--- src/rtl/tl_pkg.sv ---
// Shared definitions for the traffic-light conflict monitor.
// Holds the lamp code constants, the phase and monitor-state enums,
// the fault cause codes, and small helpers for decoding the code pair
// into a phase and for stepping through the legal phase order.
package tl_pkg;

  // Lamp codes, bit order {R,G,B}
  localparam logic [2:0] RED    = 3'b100;
  localparam logic [2:0] YELLOW = 3'b110;
  localparam logic [2:0] GREEN  = 3'b010;
  localparam logic [2:0] OFF    = 3'b000;

  typedef enum logic [2:0] {PH_AG, PH_AY, PH_BG, PH_BY, PH_NONE} phase_t;

  typedef enum logic [1:0] {MON_SYNC, MON_RUN, MON_FAULT} mon_state_t;

  // Fault causes; a larger value means lower priority
  localparam logic [2:0] FLT_NONE     = 3'b000;
  localparam logic [2:0] FLT_CONFLICT = 3'b001;
  localparam logic [2:0] FLT_ILLEGAL  = 3'b010;
  localparam logic [2:0] FLT_SEQ      = 3'b011;
  localparam logic [2:0] FLT_SHORT    = 3'b100;
  localparam logic [2:0] FLT_TIMEOUT  = 3'b101;

  function automatic logic is_legal(input logic [2:0] code);
    return (code == RED) || (code == YELLOW) || (code == GREEN);
  endfunction

  function automatic phase_t decode_phase(input logic [2:0] a, input logic [2:0] b);
    if (a == GREEN && b == RED)  return PH_AG;
    if (a == YELLOW && b == RED) return PH_AY;
    if (a == RED && b == GREEN)  return PH_BG;
    if (a == RED && b == YELLOW) return PH_BY;
    return PH_NONE;
  endfunction

  function automatic phase_t next_phase(input phase_t p);
    case (p)
      PH_AG:   return PH_AY;
      PH_AY:   return PH_BG;
      PH_BG:   return PH_BY;
      PH_BY:   return PH_AG;
      default: return PH_NONE;
    endcase
  endfunction

endpackage

--- src/rtl/tl_conflict_monitor_if.sv ---
// Light-code bus between the traffic-light controller and the monitor.
// master: controller side (drives codes and clear_fault, sees lamp drive)
// slave : monitor side (sees codes, drives lamp outputs and fault status)
//   rgb1_in/rgb2_in : road A / road B codes {R,G,B}
//   clear_fault     : one-cycle pulse that leaves the fault state
//   rgb1_out/rgb2_out : lamp drive towards the board LEDs
//   fault, fault_code : fault flag and latched first cause
interface tl_conflict_monitor_if;
  logic [2:0] rgb1_in;
  logic [2:0] rgb2_in;
  logic       clear_fault;
  logic [2:0] rgb1_out;
  logic [2:0] rgb2_out;
  logic       fault;
  logic [2:0] fault_code;

  modport master (
    output rgb1_in, rgb2_in, clear_fault,
    input  rgb1_out, rgb2_out, fault, fault_code
  );

  modport slave (
    input  rgb1_in, rgb2_in, clear_fault,
    output rgb1_out, rgb2_out, fault, fault_code
  );
endinterface

--- src/rtl/tl_flash_gen.sv ---
// Failsafe flash timing. Counts through an on half and an off half of
// FLASH_HALF cycles each while enabled, and clears when not enabled.
//   clk, reset : clock and synchronous active-high reset
//   enable     : high while the flash should run
//   lamp_on    : lamp state for the NEXT cycle, so the caller can load it
//                straight into a registered output and stay aligned
module tl_flash_gen #(
  parameter int FLASH_HALF = 4
) (
  input  logic clk,
  input  logic reset,
  input  logic enable,
  output logic lamp_on
);
  localparam int PERIOD = 2 * FLASH_HALF;
  localparam int CW     = (PERIOD > 2) ? $clog2(PERIOD) : 1;
  localparam logic [CW-1:0] LAST = CW'(PERIOD - 1);
  localparam logic [CW-1:0] HALF = CW'(FLASH_HALF);

  logic [CW-1:0] cnt_reg;
  logic [CW-1:0] cnt_next;

  always_comb begin
    cnt_next = '0;
    if (enable) begin
      cnt_next = (cnt_reg == LAST) ? '0 : cnt_reg + 1'b1;
    end
  end

  // Position of the upcoming cycle decides its lamp state
  assign lamp_on = (cnt_next < HALF);

  always_ff @(posedge clk) begin
    if (reset) cnt_reg <= '0;
    else       cnt_reg <= cnt_next;
  end
endmodule

--- src/rtl/tl_conflict_monitor.sv ---
// Traffic-light conflict monitor. Watches the road A/B codes from the
// controller, passes them to the lamps with one cycle of latency, and on
// the first fault (conflicting greens, illegal code, bad phase order,
// short or overlong phase, or no A-green within SYNC_MAX cycles) latches
// the cause and flashes red on both roads until clear_fault.
//   clk   : system clock
//   reset : synchronous, active-high reset
//   bus   : slave side of tl_conflict_monitor_if (codes in, lamps/fault out)
module tl_conflict_monitor
  import tl_pkg::*;
#(
  parameter int GREEN_MIN  = 12,
  parameter int GREEN_MAX  = 12,
  parameter int YELLOW_MIN = 5,
  parameter int YELLOW_MAX = 5,
  parameter int SYNC_MAX   = 32,
  parameter int FLASH_HALF = 4,
  parameter int CNT_W      = 6
) (
  input  logic                  clk,
  input  logic                  reset,
  tl_conflict_monitor_if.slave  bus
);
  localparam logic [CNT_W-1:0] G_MIN    = CNT_W'(GREEN_MIN);
  localparam logic [CNT_W-1:0] G_MAX    = CNT_W'(GREEN_MAX);
  localparam logic [CNT_W-1:0] Y_MIN    = CNT_W'(YELLOW_MIN);
  localparam logic [CNT_W-1:0] Y_MAX    = CNT_W'(YELLOW_MAX);
  localparam logic [CNT_W-1:0] SYNC_LIM = CNT_W'(SYNC_MAX);

  mon_state_t       state_reg;
  phase_t           phase_reg;
  logic [CNT_W-1:0] dwell_reg;
  logic [CNT_W-1:0] sync_cnt_reg;
  logic             fault_reg;
  logic [2:0]       fault_code_reg;
  logic [2:0]       rgb1_out_reg;
  logic [2:0]       rgb2_out_reg;

  phase_t           cur_phase;
  phase_t           succ_phase;
  logic [CNT_W-1:0] dwell_min;
  logic [CNT_W-1:0] dwell_max;
  logic [2:0]       cause;
  logic             flash_en;
  logic             lamp_on;

  assign cur_phase  = decode_phase(bus.rgb1_in, bus.rgb2_in);
  assign succ_phase = next_phase(phase_reg);

  // Limits apply to the phase currently being held (the one we would leave)
  always_comb begin
    dwell_min = Y_MIN;
    dwell_max = Y_MAX;
    if (phase_reg == PH_AG || phase_reg == PH_BG) begin
      dwell_min = G_MIN;
      dwell_max = G_MAX;
    end
  end

  // Priority chain: CONFLICT > ILLEGAL > SEQ > SHORT > TIMEOUT
  always_comb begin
    cause = FLT_NONE;
    if (state_reg != MON_FAULT) begin
      if (bus.rgb1_in[1] && bus.rgb2_in[1]) begin
        cause = FLT_CONFLICT;
      end else if (!is_legal(bus.rgb1_in) || !is_legal(bus.rgb2_in)) begin
        cause = FLT_ILLEGAL;
      end else if (state_reg == MON_RUN) begin
        if (cur_phase == phase_reg) begin
          if (dwell_reg == dwell_max) cause = FLT_TIMEOUT;
        end else if (cur_phase == succ_phase) begin
          if (dwell_reg < dwell_min) cause = FLT_SHORT;
        end else begin
          cause = FLT_SEQ;
        end
      end else if (sync_cnt_reg == SYNC_LIM) begin
        cause = FLT_TIMEOUT;
      end
    end
  end

  // Held off on the clear cycle so the flash restarts from zero next time
  assign flash_en = (state_reg == MON_FAULT) && !bus.clear_fault;

  tl_flash_gen #(.FLASH_HALF(FLASH_HALF)) u_flash (
    .clk     (clk),
    .reset   (reset),
    .enable  (flash_en),
    .lamp_on (lamp_on)
  );

  always_ff @(posedge clk) begin
    if (reset) begin
      state_reg      <= MON_SYNC;
      phase_reg      <= PH_AG;
      dwell_reg      <= '0;
      sync_cnt_reg   <= '0;
      fault_reg      <= 1'b0;
      fault_code_reg <= FLT_NONE;
      rgb1_out_reg   <= RED;
      rgb2_out_reg   <= RED;
    end else begin
      case (state_reg)
        MON_FAULT: begin
          if (bus.clear_fault) begin
            state_reg      <= MON_SYNC;
            fault_reg      <= 1'b0;
            fault_code_reg <= FLT_NONE;
            sync_cnt_reg   <= '0;
            rgb1_out_reg   <= bus.rgb1_in;
            rgb2_out_reg   <= bus.rgb2_in;
          end else begin
            rgb1_out_reg <= lamp_on ? RED : OFF;
            rgb2_out_reg <= lamp_on ? RED : OFF;
          end
        end
        default: begin
          if (cause != FLT_NONE) begin
            state_reg      <= MON_FAULT;
            fault_reg      <= 1'b1;
            fault_code_reg <= cause;
            rgb1_out_reg   <= RED;
            rgb2_out_reg   <= RED;
          end else begin
            rgb1_out_reg <= bus.rgb1_in;
            rgb2_out_reg <= bus.rgb2_in;
            if (state_reg == MON_SYNC) begin
              sync_cnt_reg <= sync_cnt_reg + 1'b1;
              if (cur_phase == PH_AG) begin
                state_reg <= MON_RUN;
                phase_reg <= PH_AG;
                dwell_reg <= CNT_W'(1);
              end
            end else if (cur_phase == phase_reg) begin
              if (dwell_reg != '1) dwell_reg <= dwell_reg + 1'b1;
            end else begin
              // Only a legal successor with enough dwell reaches here
              phase_reg <= cur_phase;
              dwell_reg <= CNT_W'(1);
            end
          end
        end
      endcase
    end
  end

  assign bus.rgb1_out   = rgb1_out_reg;
  assign bus.rgb2_out   = rgb2_out_reg;
  assign bus.fault      = fault_reg;
  assign bus.fault_code = fault_code_reg;
endmodule

--- src/flat_wrapper.sv ---
// flat-port wrapper written by rule: the top's interface ports become plain ports
module tl_conflict_monitor_flat import tl_pkg::*;
#(
  parameter int GREEN_MIN  = 12,
  parameter int GREEN_MAX  = 12,
  parameter int YELLOW_MIN = 5,
  parameter int YELLOW_MAX = 5,
  parameter int SYNC_MAX   = 32,
  parameter int FLASH_HALF = 4,
  parameter int CNT_W      = 6
)
  (clk, reset, bus_rgb1_in, bus_rgb2_in, bus_clear_fault, bus_rgb1_out, bus_rgb2_out, bus_fault, bus_fault_code);
  tl_conflict_monitor_if bus_i ();
  input  logic clk;
  input  logic reset;
  input wire logic [$bits(bus_i.rgb1_in)-1:0] bus_rgb1_in;
  input wire logic [$bits(bus_i.rgb2_in)-1:0] bus_rgb2_in;
  input wire logic [$bits(bus_i.clear_fault)-1:0] bus_clear_fault;
  output wire logic [$bits(bus_i.rgb1_out)-1:0] bus_rgb1_out;
  output wire logic [$bits(bus_i.rgb2_out)-1:0] bus_rgb2_out;
  output wire logic [$bits(bus_i.fault)-1:0] bus_fault;
  output wire logic [$bits(bus_i.fault_code)-1:0] bus_fault_code;
  assign bus_i.rgb1_in = bus_rgb1_in;
  assign bus_i.rgb2_in = bus_rgb2_in;
  assign bus_i.clear_fault = bus_clear_fault;
  assign bus_rgb1_out = bus_i.rgb1_out;
  assign bus_rgb2_out = bus_i.rgb2_out;
  assign bus_fault = bus_i.fault;
  assign bus_fault_code = bus_i.fault_code;
  tl_conflict_monitor #(.GREEN_MIN(GREEN_MIN), .GREEN_MAX(GREEN_MAX), .YELLOW_MIN(YELLOW_MIN), .YELLOW_MAX(YELLOW_MAX), .SYNC_MAX(SYNC_MAX), .FLASH_HALF(FLASH_HALF), .CNT_W(CNT_W)) u_core (.clk(clk), .reset(reset), .bus(bus_i));
endmodule
--- config.mk ---
export PLATFORM = ihp-sg13g2
export DESIGN_NAME = tl_conflict_monitor_flat
export DESIGN_NICKNAME = d
export VERILOG_FILES = /design/src/rtl/tl_pkg.sv /design/src/rtl/tl_conflict_monitor_if.sv /design/src/rtl/tl_flash_gen.sv /design/src/rtl/tl_conflict_monitor.sv /design/src/flat_wrapper.sv
export SDC_FILE = /design/constraint.sdc
export NUM_CORES = 1
export LEC_CHECK = 0
export ABC_AREA = 1
export BUFFER_PORTS_ARGS = -buffer_cell sg13g2_buf_4
export CAP_MARGIN = 20
export CORE_MARGIN = 17
export CORE_UTILIZATION = 31
export CTS_BUF_LIST = sg13g2_buf_8
export DETAILED_ROUTE_END_ITERATION = 16
export GPL_ROUTABILITY_DRIVEN = 0
export PLACE_DENSITY_LB_ADDON = 0.08
export SYNTH_ARGS = -nofsm -noshare
export SYNTH_HDL_FRONTEND = slang
export SYNTH_SLANG_ARGS = --single-unit
--- constraint.sdc ---
create_clock -name clk -period 1.32 [get_ports clk]
set_input_delay 0.066 -clock clk [delete_from_list [all_inputs] [get_ports clk]]
set_output_delay 0.066 -clock clk [all_outputs]
set_load 0.05 [all_outputs]
==> results of run 1 <==
## worst max-delay path, cell delays in order, from the launching register on
cell and delay [ns]:
dfrbpq_2 0.20, nor2_2 0.09, buf_2 0.10, inv_2 0.03, o21ai_1 0.12, nor2_2 0.06
nand4_1 0.04, nor2_1 0.05, nor2b_2 0.07, nand2_2 0.06, nand2_2 0.04, nand2_2 0.07
nand2_2 0.06, nand4_1 0.15, buf_8 0.13, nand2_2 0.03, nand2_1 0.06, nor2_2 0.05
## cells by family (layout without fill, tap and decap cells)
logic type	after synthesis	after routing	synth area share, %
other	1	30	0.214
AOI/OAI and AO/OA	25	25	7.18
buffers and inverters	38	138	7.02
xor gates and xnor gates	5	5	2.14
DFF	30	30	43.4
and+or+nand+nor	158	158	40.0
## power groups by stage
stage                     combinational (mW)  clock [mW]  sequential [mW]
after floorplan                        0.138           0             1.32
after global placement                 0.293           0             1.29
after detailed placement               0.292           0             1.29
after CTS                              0.321       0.837             1.28
after global routing                   0.364       0.886             1.28
final                                  0.327       0.810             1.28
## path summary, 6_finish.rpt
check	from	to	slack (ns)	cells past startpoint
setup / recovery	u_core.phase_reg[0]	u_core.dwell_reg[1]	-0.20	17
hold / removal	reset	u_core.u_flash.cnt_reg[2]	0.06	2
setup reg to reg	u_core.phase_reg[0]	u_core.dwell_reg[1]	-0.20	17
hold reg to reg	u_core.u_flash.cnt_reg[0]	u_core.u_flash.cnt_reg[0]	0.27	1
## what timing repair did
action,CTS,global route
setup endpoints to repair,25,25
gates resized for setup,15,17
pin swaps,10,12
hold endpoints to repair,0,0
setup buffers,6,2
## cell type report
class	count	area [um2]	share of cell area, %
clock buffers	9	212	4.42
clock inverters	7	38.1	0.793
inverters	36	227	4.72
multi-input cells	188	1810	37.8
flip-flops and latches	30	1470	30.7
tie cells	30	218	4.53
repair buffers	86	824	17.1
## layer usage
layer / part of all wire (%) / vias up
Metal1: - / 1069
Metal2: 55 / 775
Metal3: 44 / 12
Metal4: 1.1 / 0
Metal5: 0 / -
## Yosys cell counts (all sizes together)
cell type and number:
nor2 31, nand3b 2, nand2b 3, nor4 2
dfrbpq 30, nand2 70, a21oi 18, nand4 10
nand3 16, tiehi 1, buf 2, inv 36
o21ai 6, xnor2 5, and2 2, nor3 9
a221oi 1, nor2b 13
## stage by stage
step | cell area (um2) | hold WS (ns) | util (%) | TNS [ns] | setup slack (ns)
final | 4810 | 0.0597 | 45.2 | -3.61 | -0.202
after global routing | 4810 | 0.0437 | 45.2 | -6.34 | -0.308
after CTS | 4730 | 0.0472 | 44.5 | -4.13 | -0.208
after detailed placement | 4360 | 0.233 | 41.0 | -6.11 | -0.291
after global placement | 4360 | 0.236 | 41.0 | -5.58 | -0.269
after floorplan | 3630 | 0.127 | - | -0.398 | -0.0504
==> impl_metrics.yaml, run 1 <==
detailed_routing:
  wl_per_cell_um: 18.0
  route.detailed.drc: 0
  antenna_left: 0
  drtIter0Drc: 108
  wl_um: 6950
  wl_metal4_um: 74
  wl_metal3_um: 3030
  dr.pass1.iters: 4
  wl_metal2_um: 3840
  route.vias.total: 1856
  via_per_inst: 4.81
run_status:
  status: "finished, violations left"
  violations: "negative setup slack"
pwr:
  p_int_mw: 1.92
  p_leak_nw: 385
  vdd_drop_max_mv: 7.17
  p_sw_share_pct: 20.7
  p_switching_uw: 500
  power_density_nw_per_um2: 503
  seqPwrFrac_pct: 53.0
  power_frac_comb_pct: 13.5
  total_power_mw: 2.42
  clkPwrFrac_pct: 33.5
cts:
  cts_num_sinks: 30
  hold_buffers: 0
  numCtsBuffers: 9
  cts_tree: "done"
  insertion_delay_ns: 0.17
  htreeDepth: 3
  clock-root-buffer: "buf_8"
  ctsLongestPathBuffers: 2
  path_clk_slew_ns: 0.03
setup_path:
  crit_path_start_kind: "flip-flop"
  worstPathRequired_ns: 1.37
  arrival_ns: 1.58
  critical_path_peak_fanout: 7
  criticalPathCategory: "flip-flop to flip-flop"
  cp-end-kind: "flip-flop"
grt:
  grt.busiest_layer: "Metal2"
  grt_max_degree: 9
  grt_use_metal3_pct: 8.91
  grt_util_metal2_pct: 13.5
  grt_usage_pct: 5.46
  overflow: 0
  grt_pass1_vias: 1985
  grt_first_pass_wirelength_um: 11600
  use_metal4_pct: 0
  antenna_found_initial: 0
logic_synthesis:
  yosysSeqAreaShare_pct: 43.4
  synth_area_leaders: "dfrbpq_1, nand2_1, nor2_1"
  synth_top_area_share_pct: 43.4
  synth.distinct_cells: 26
  synthCells: 257
  yosys_warnings: 1
  synth_top_cell_by_area: "dfrbpq_1"
  synth_area_per_cell_um2: 13.2
  netlist_area_um2: 3390
  synth_seq_cells: 30
die:
  design.portCount: 19
  start_util_pct: 31.8
  chipWidth_um: 139
  die_area_um2: 19200
  fp.dieH_um: 139
  core_um2: 10600
  rows: 27
  taps: 0
finish:
  layout-drive-gt1-share_pct: 26.9
  area_delta_synth_final_pct: 42.0
  stdcell_count: 386
  fillCellCount: 684
  layout_commonest_cell: "buf_1"
  antenna_cells: 0
  fin_nets: 390
  final_cell_mix: "buf_1, nand2_1, inv_1"
placement:
  dpl.hpwl_um: 5570
  io_buffers: 18
  dp.cells: 364
sta:
  tightest_slew_ns: 0.283
  slew_headroom_pct: 88.7
  max_freq_mhz: 657
  slew_violations: 0
  drv_fanout: 0
  post-route-min-period_ns: 1.52
  skew_ns: 0.00574
  final_hold_viol_count: 0
  setup_violations: 25
  fin_crit_sh_pct: 115
  setup_slack_ns: -0.202
  rsz0062_at_grt: "true"
flow_run:
  max_cap_viol_count: 0
worst_hold_path:
  hp-class: "input port to flip-flop"
No activity file was read; power rests on OpenSTA's default activity.
==> run 2, diff against run 1 <==
--- a/config.mk
+++ b/config.mk
@@ -5,14 +5,12 @@
 export SDC_FILE = /design/constraint.sdc
 export NUM_CORES = 1
 export LEC_CHECK = 0
-export ABC_AREA = 1
-export BUFFER_PORTS_ARGS = -buffer_cell sg13g2_buf_4
 export CAP_MARGIN = 20
 export CORE_MARGIN = 17
 export CORE_UTILIZATION = 31
 export CTS_BUF_LIST = sg13g2_buf_8
 export DETAILED_ROUTE_END_ITERATION = 16
-export GPL_ROUTABILITY_DRIVEN = 0
+export DONT_BUFFER_PORTS = 1
 export PLACE_DENSITY_LB_ADDON = 0.08
 export SYNTH_ARGS = -nofsm -noshare
 export SYNTH_HDL_FRONTEND = slang
==> impl_metrics.yaml, run 2 <==
cts:
  insertion_delay_ns: 0.17
  numCtsBuffers: 9
  clock-root-buffer: "buf_8"
  htreeDepth: 3
  path_clk_slew_ns: 0.03
  cts_num_sinks: 30
  ctsLongestPathBuffers: 2
  cts_tree: "done"
placement:
  placed_area_um2: 3860
  dpl.hpwl_um: 4890
  io_buffers: 0
  place_ws_ns: -0.175
  gp_congestion: 0.481
setup_path:
  critPathMaxStageDelay_ns: 0.24
  r2r_cells: 12
  criticalPathCategory: "flip-flop to flip-flop"
  path_cells: "inv_2, buf_1, or4_2, nand4_1, buf_2, buf_2, buf_1, and3_2, buf_1, inv_1, buf_1, a221oi_1"
  crit_path_start_kind: "flip-flop"
  cp_slowest_cell: "or4_2"
  arrival_ns: 1.48
  path_common_cell: "buf_1"
  critical_path_peak_fanout: 3
  cp-end-kind: "flip-flop"
  worstPathRequired_ns: 1.35
finish:
  final_cell_mix: "buf_1, tiehi, dfrbpq_1"
  fillCellCount: 642
  area_delta_synth_final_pct: 33.1
  fin_nets: 332
  antenna_cells: 0
  layout_commonest_cell: "buf_1"
  finalInstanceArea_um2: 4410
  layout-drive-gt1-share_pct: 15.8
die:
  core_um2: 10100
  taps: 0
  die_area_um2: 18900
  fp.dieH_um: 137
  chipWidth_um: 137
  design.portCount: 19
  start_util_pct: 32.8
  rows: 26
detailed_routing:
  wl_per_cell_um: 21.1
  drtIter0Drc: 110
  antenna_left: 0
  via_per_inst: 5.51
  dr.pass1.iters: 4
  wl_um: 6800
  route.vias.total: 1780
  route.detailed.drc: 0
pwr:
  power_density_nw_per_um2: 506
  vdd_drop_max_mv: 5.40
  p_leak_nw: 371
sta:
  final_hold_viol_count: 0
  slew_violations: 0
  max_freq_mhz: 690
  setup_violations: 17
  tns_ns: -1.34
  drv_fanout: 0
  tightest_slew_ns: 0.293
  slew_headroom_pct: 88.3
  fin_crit_sh_pct: 110
  setup_slack_ns: -0.129
  post-route-min-period_ns: 1.45
  rsz0062_at_grt: "true"
  skew_ns: 0.00440
grt:
  overflow: 0
  grt_max_degree: 16
  grt_first_pass_wirelength_um: 10900
  grt_usage_pct: 5.15
  grt_pass1_vias: 1806
  antenna_found_initial: 0
logic_synthesis:
  synth-main-ff-cell: "dfrbpq_1"
  netlist_area_um2: 3310
  synth_most_common_cell: "dfrbpq_1"
  synth_area_per_cell_um2: 15.1
  synth_area_leaders: "dfrbpq_1, a21oi_1, nor2_1"
  synth_top_cell_by_area: "dfrbpq_1"
  synth_seq_cells: 30
  yosysSeqAreaShare_pct: 44.4
  yosys-top-cells-count: "dfrbpq_1, nor2_1, nand2_1"
  synth_top_area_share_pct: 44.4
  synthCells: 219
  yosys_warnings: 1
  synth.distinct_cells: 36
flow_run:
  max_cap_viol_count: 0
worst_hold_path:
  whs_path_depth: 2
  hp-class: "input port to flip-flop"
run_status:
  violations: "negative setup slack"
  status: "finished, violations left"
[run 2: cell types whose count changed after synthesis, moves of 4 or more]
cell / delta
a21o_1: +6
nand3_1: -5
mux2_1: +5
o21ai_1: +9
nand2_2: -14
inv_4: -4
nand2_1: -38
nor2_1: -9
nand4_1: -6
and3_1: +4
or2_1: +4
inv_1: -14
[run 2: worst max-delay path: cells and delay by family, from the launching register on]
kind / cells / cell delay (ns)
compound gates: 1 / 0.12
simple gates: 3 / 0.47
flops: 1 / 0.19
buf+inv: 8 / 0.53
[run 2: layer usage]
layer / vias up / global-route usage (%) / part of all wire (%) / wire, um
Metal1: 970 / - / - / -
Metal2: 774 / 12.9 / 53 / 3610
Metal3: 36 / 8.28 / 44 / 3010
Metal4: 0 / 0 / 2.8 / 189
Metal5: - / 0 / 0 / 0
[run 2: cells by family after synthesis]
family,count (synthesis),share of synthesized area (%)
flops,30,44.4
other cells,1,0.219
simple gates,107,29.9
xor+xnor,8,3.51
mux,6,3.34
compound gates,44,13.6
buf+inv,23,4.99
[run 2: final cells by class]
type / count / area (um2) / share of cell area (%)
clock buffers: 9 / 212 / 4.82
tie cells: 30 / 218 / 4.94
repair buffers: 71 / 635 / 14.4
clock inverters: 2 / 10.9 / 0.247
flip-flops and latches: 30 / 1470 / 33.4
multi-input cells: 165 / 1770 / 40.1
inverters: 16 / 88.9 / 2.02
[run 2: path summary, 6_finish.rpt]
path / slack, ns / end / start
setup / recovery: -0.13 / u_core.dwell_reg[5] / u_core.phase_reg[1]
hold / removal: 0.02 / u_core.dwell_reg[4] / reset
hold reg to reg: 0.28 / u_core.u_flash.cnt_reg[0] / u_core.u_flash.cnt_reg[0]
setup reg to reg: -0.13 / u_core.dwell_reg[5] / u_core.phase_reg[1]
[run 2: stage by stage]
step / utilization, % / std cells / hold WS [ns] / power (mW)
after floorplan: - / 248 / 0.153 / 1.38
after global placement: 38.2 / 296 / 0.130 / 1.43
after detailed placement: 38.2 / 296 / 0.128 / 1.43
after CTS: 42.3 / 317 / 0.0146 / 2.25
after global routing: 43.6 / 323 / 0.0136 / 2.32
final: 43.6 / 323 / 0.0178 / 2.23
[run 2: power by group]
part	internal (mW)	total, mW	switching [mW]
clock network	0.503	0.779	0.276
registers	1.25	1.28	0.0307
logic	0.0737	0.167	0.0930
[run 2: repair_timing]
action,CTS,global route
resized for setup,17,14
setup buffers,7,5
pin swaps,19,9
hold buffers,3,0
gates cloned,0,0
setup endpoints to repair,25,25
endpoints found under the hold margin,17,0
==> run 3, diff against run 2 <==
--- a/config.mk
+++ b/config.mk
@@ -6,7 +6,7 @@
 export NUM_CORES = 1
 export LEC_CHECK = 0
 export CAP_MARGIN = 20
-export CORE_MARGIN = 17
+export CORE_MARGIN = 24
 export CORE_UTILIZATION = 31
 export CTS_BUF_LIST = sg13g2_buf_8
 export DETAILED_ROUTE_END_ITERATION = 16
==> impl_metrics.yaml, run 3 (same netlist as run 2, synthesis figures left out) <==
sta:
  post-route-min-period_ns: 1.45
  final_hold_viol_count: 12
  fin_crit_sh_pct: 109
  max_freq_mhz: 692
  rsz0062_at_grt: "true"
  slew_violations: 0
  skew_ns: 0.00325
  setup_slack_ns: -0.125
  tightest_slew_ns: 0.329
  hold_slack_ns: -0.0471
  setup_violations: 22
  slew_headroom_pct: 86.9
  tns_ns: -1.74
  drv_fanout: 0
finish:
  layout-drive-gt1-share_pct: 19.0
  final_cell_mix: "buf_1, tiehi, dfrbpq_1"
  layout_commonest_cell: "buf_1"
  fin_nets: 330
  area_delta_synth_final_pct: 33.9
  antenna_cells: 0
  finalInstanceArea_um2: 4430
  stdcell_count: 321
detailed_routing:
  route.vias.total: 1816
  via_per_inst: 5.66
  wl_per_cell_um: 21.5
  route.detailed.drc: 0
  drtIter0Drc: 115
  wl_um: 6910
  dr.pass1.iters: 4
  antenna_left: 0
setup_path:
  cp-end-kind: "flip-flop"
  criticalPathCategory: "flip-flop to flip-flop"
  r2r_start: "u_core.phase_reg[1]"
  r2r_setup_slack_ns: -0.13
  arrival_ns: 1.48
  worstPathRequired_ns: 1.35
  crit_path_start_kind: "flip-flop"
  critical_path_peak_fanout: 4
  r2r_cells: 9
  regToRegEndpoint: "u_core.dwell_reg[5]"
die:
  chipWidth_um: 151
  taps: 0
  start_util_pct: 32.6
  rows: 26
  core_um2: 10100
  die_area_um2: 22900
  fp.dieH_um: 151
  design.portCount: 19
worst_hold_path:
  hold_end: "u_core.sync_cnt_reg[1]"
  hp-class: "input port to flip-flop"
  hold_start: "reset"
  whs_path_depth: 1
grt:
  grt_max_degree: 25
  grt_first_pass_wirelength_um: 11000
  antenna_found_initial: 0
  grt_usage_pct: 4.25
  overflow: 0
  grt_pass1_vias: 1863
placement:
  dp.cells: 295
  placed_area_um2: 3850
  dpl.hpwl_um: 5090
  gp_congestion: 0.485
  io_buffers: 0
cts:
  clock-root-buffer: "buf_8"
  cts_tree: "done"
  cts_num_sinks: 30
  numCtsBuffers: 9
  htreeDepth: 3
  path_clk_slew_ns: 0.03
  insertion_delay_ns: 0.17
  ctsLongestPathBuffers: 2
pwr:
  power_density_nw_per_um2: 502
  vdd_drop_max_mv: 4.67
  p_leak_nw: 373
run_status:
  status: "finished, violations left"
  violations: "negative hold slack, negative setup slack"
flow_run:
  max_cap_viol_count: 0
run 3: cell types whose count changed in the layout (fill, tap and decap cells not counted), moves of 2 or more:
cell,previous run,this run
a21oi_2,8,6
buf_1,52,45
nand2_1,17,14
nand2_2,1,4
nor2b_1,9,7
dlygate4sd3_1,3,5
nor3_2,3,6
a21oi_1,10,12
nor3_1,7,4
nor2b_2,0,2
buf_2,11,15
run 3: power by group:
group	total [mW]	switching, mW	internal (mW)
clock network	0.774	0.271	0.503
registers	1.28	0.0305	1.25
logic	0.167	0.0910	0.0760
total	2.23	0.392	1.83
run 3: what timing repair did:
| action | 4_1_cts | 5_1_grt |
|---|---|---|
| setup endpoints to repair | 24 | 27 |
| endpoints found under the hold margin | 17 | 13 |
| hold buffers | 4 | 1 |
| resized for setup | 12 | 28 |
| gates cloned | 0 | 0 |
| pin swaps | 9 | 17 |
| setup buffers | 4 | 7 |
run 3: stage by stage:
step	worst slack, ns	power [mW]	util (%)
detailed placement	-0.142	1.43	38.0
CTS	-0.105	2.23	41.6
finish	-0.125	2.23	43.7
global placement	-0.158	1.43	38.0
global route	-0.255	2.31	43.7
floorplan	-0.0254	1.38	-
run 3: metal layers:
metal | routed length, um | track usage (%)
Metal2 | 3590 | 10.4
Metal5 | 0 | 0
Metal4 | 164 | 0
Metal3 | 3160 | 6.96
run 3: area by class of cell:
cell class / instances / area [um2]
repair buffers: 69 / 630
clock inverters: 2 / 10.9
multi-input cells: 165 / 1800
fillers: 646 / 5710
flip-flops and latches: 30 / 1470
tie cells: 30 / 218
clock buffers: 9 / 212
inverters: 16 / 88.9
run 3: critical path, stage by stage, from the launching register on:
cell      delay [ns]
dfrbpq_2        0.19
buf_2           0.07
mux2_1          0.14
o21ai_1         0.07
o21ai_1         0.15
mux2_2          0.23
a21oi_2         0.14
buf_2           0.12
nand3_1         0.07
a221oi_1        0.12
run 3: how the worst max path moves through the flow:
stage | depth (start not counted) | to | startpoint | slack [ns]
finish | 9 | u_core.dwell_reg[5] | u_core.phase_reg[1] | -0.13
global route | 9 | u_core.dwell_reg[2] | u_core.phase_reg[1] | -0.26
CTS | 9 | u_core.dwell_reg[2] | u_core.phase_reg[1] | -0.10
detailed placement | 9 | u_core.dwell_reg[2] | u_core.phase_reg[2] | -0.14
global placement | 10 | u_core.bus.fault_code[0] | u_core.phase_reg[2] | -0.16
floorplan | 9 | u_core.dwell_reg[2] | bus_rgb2_in[1] | -0.03
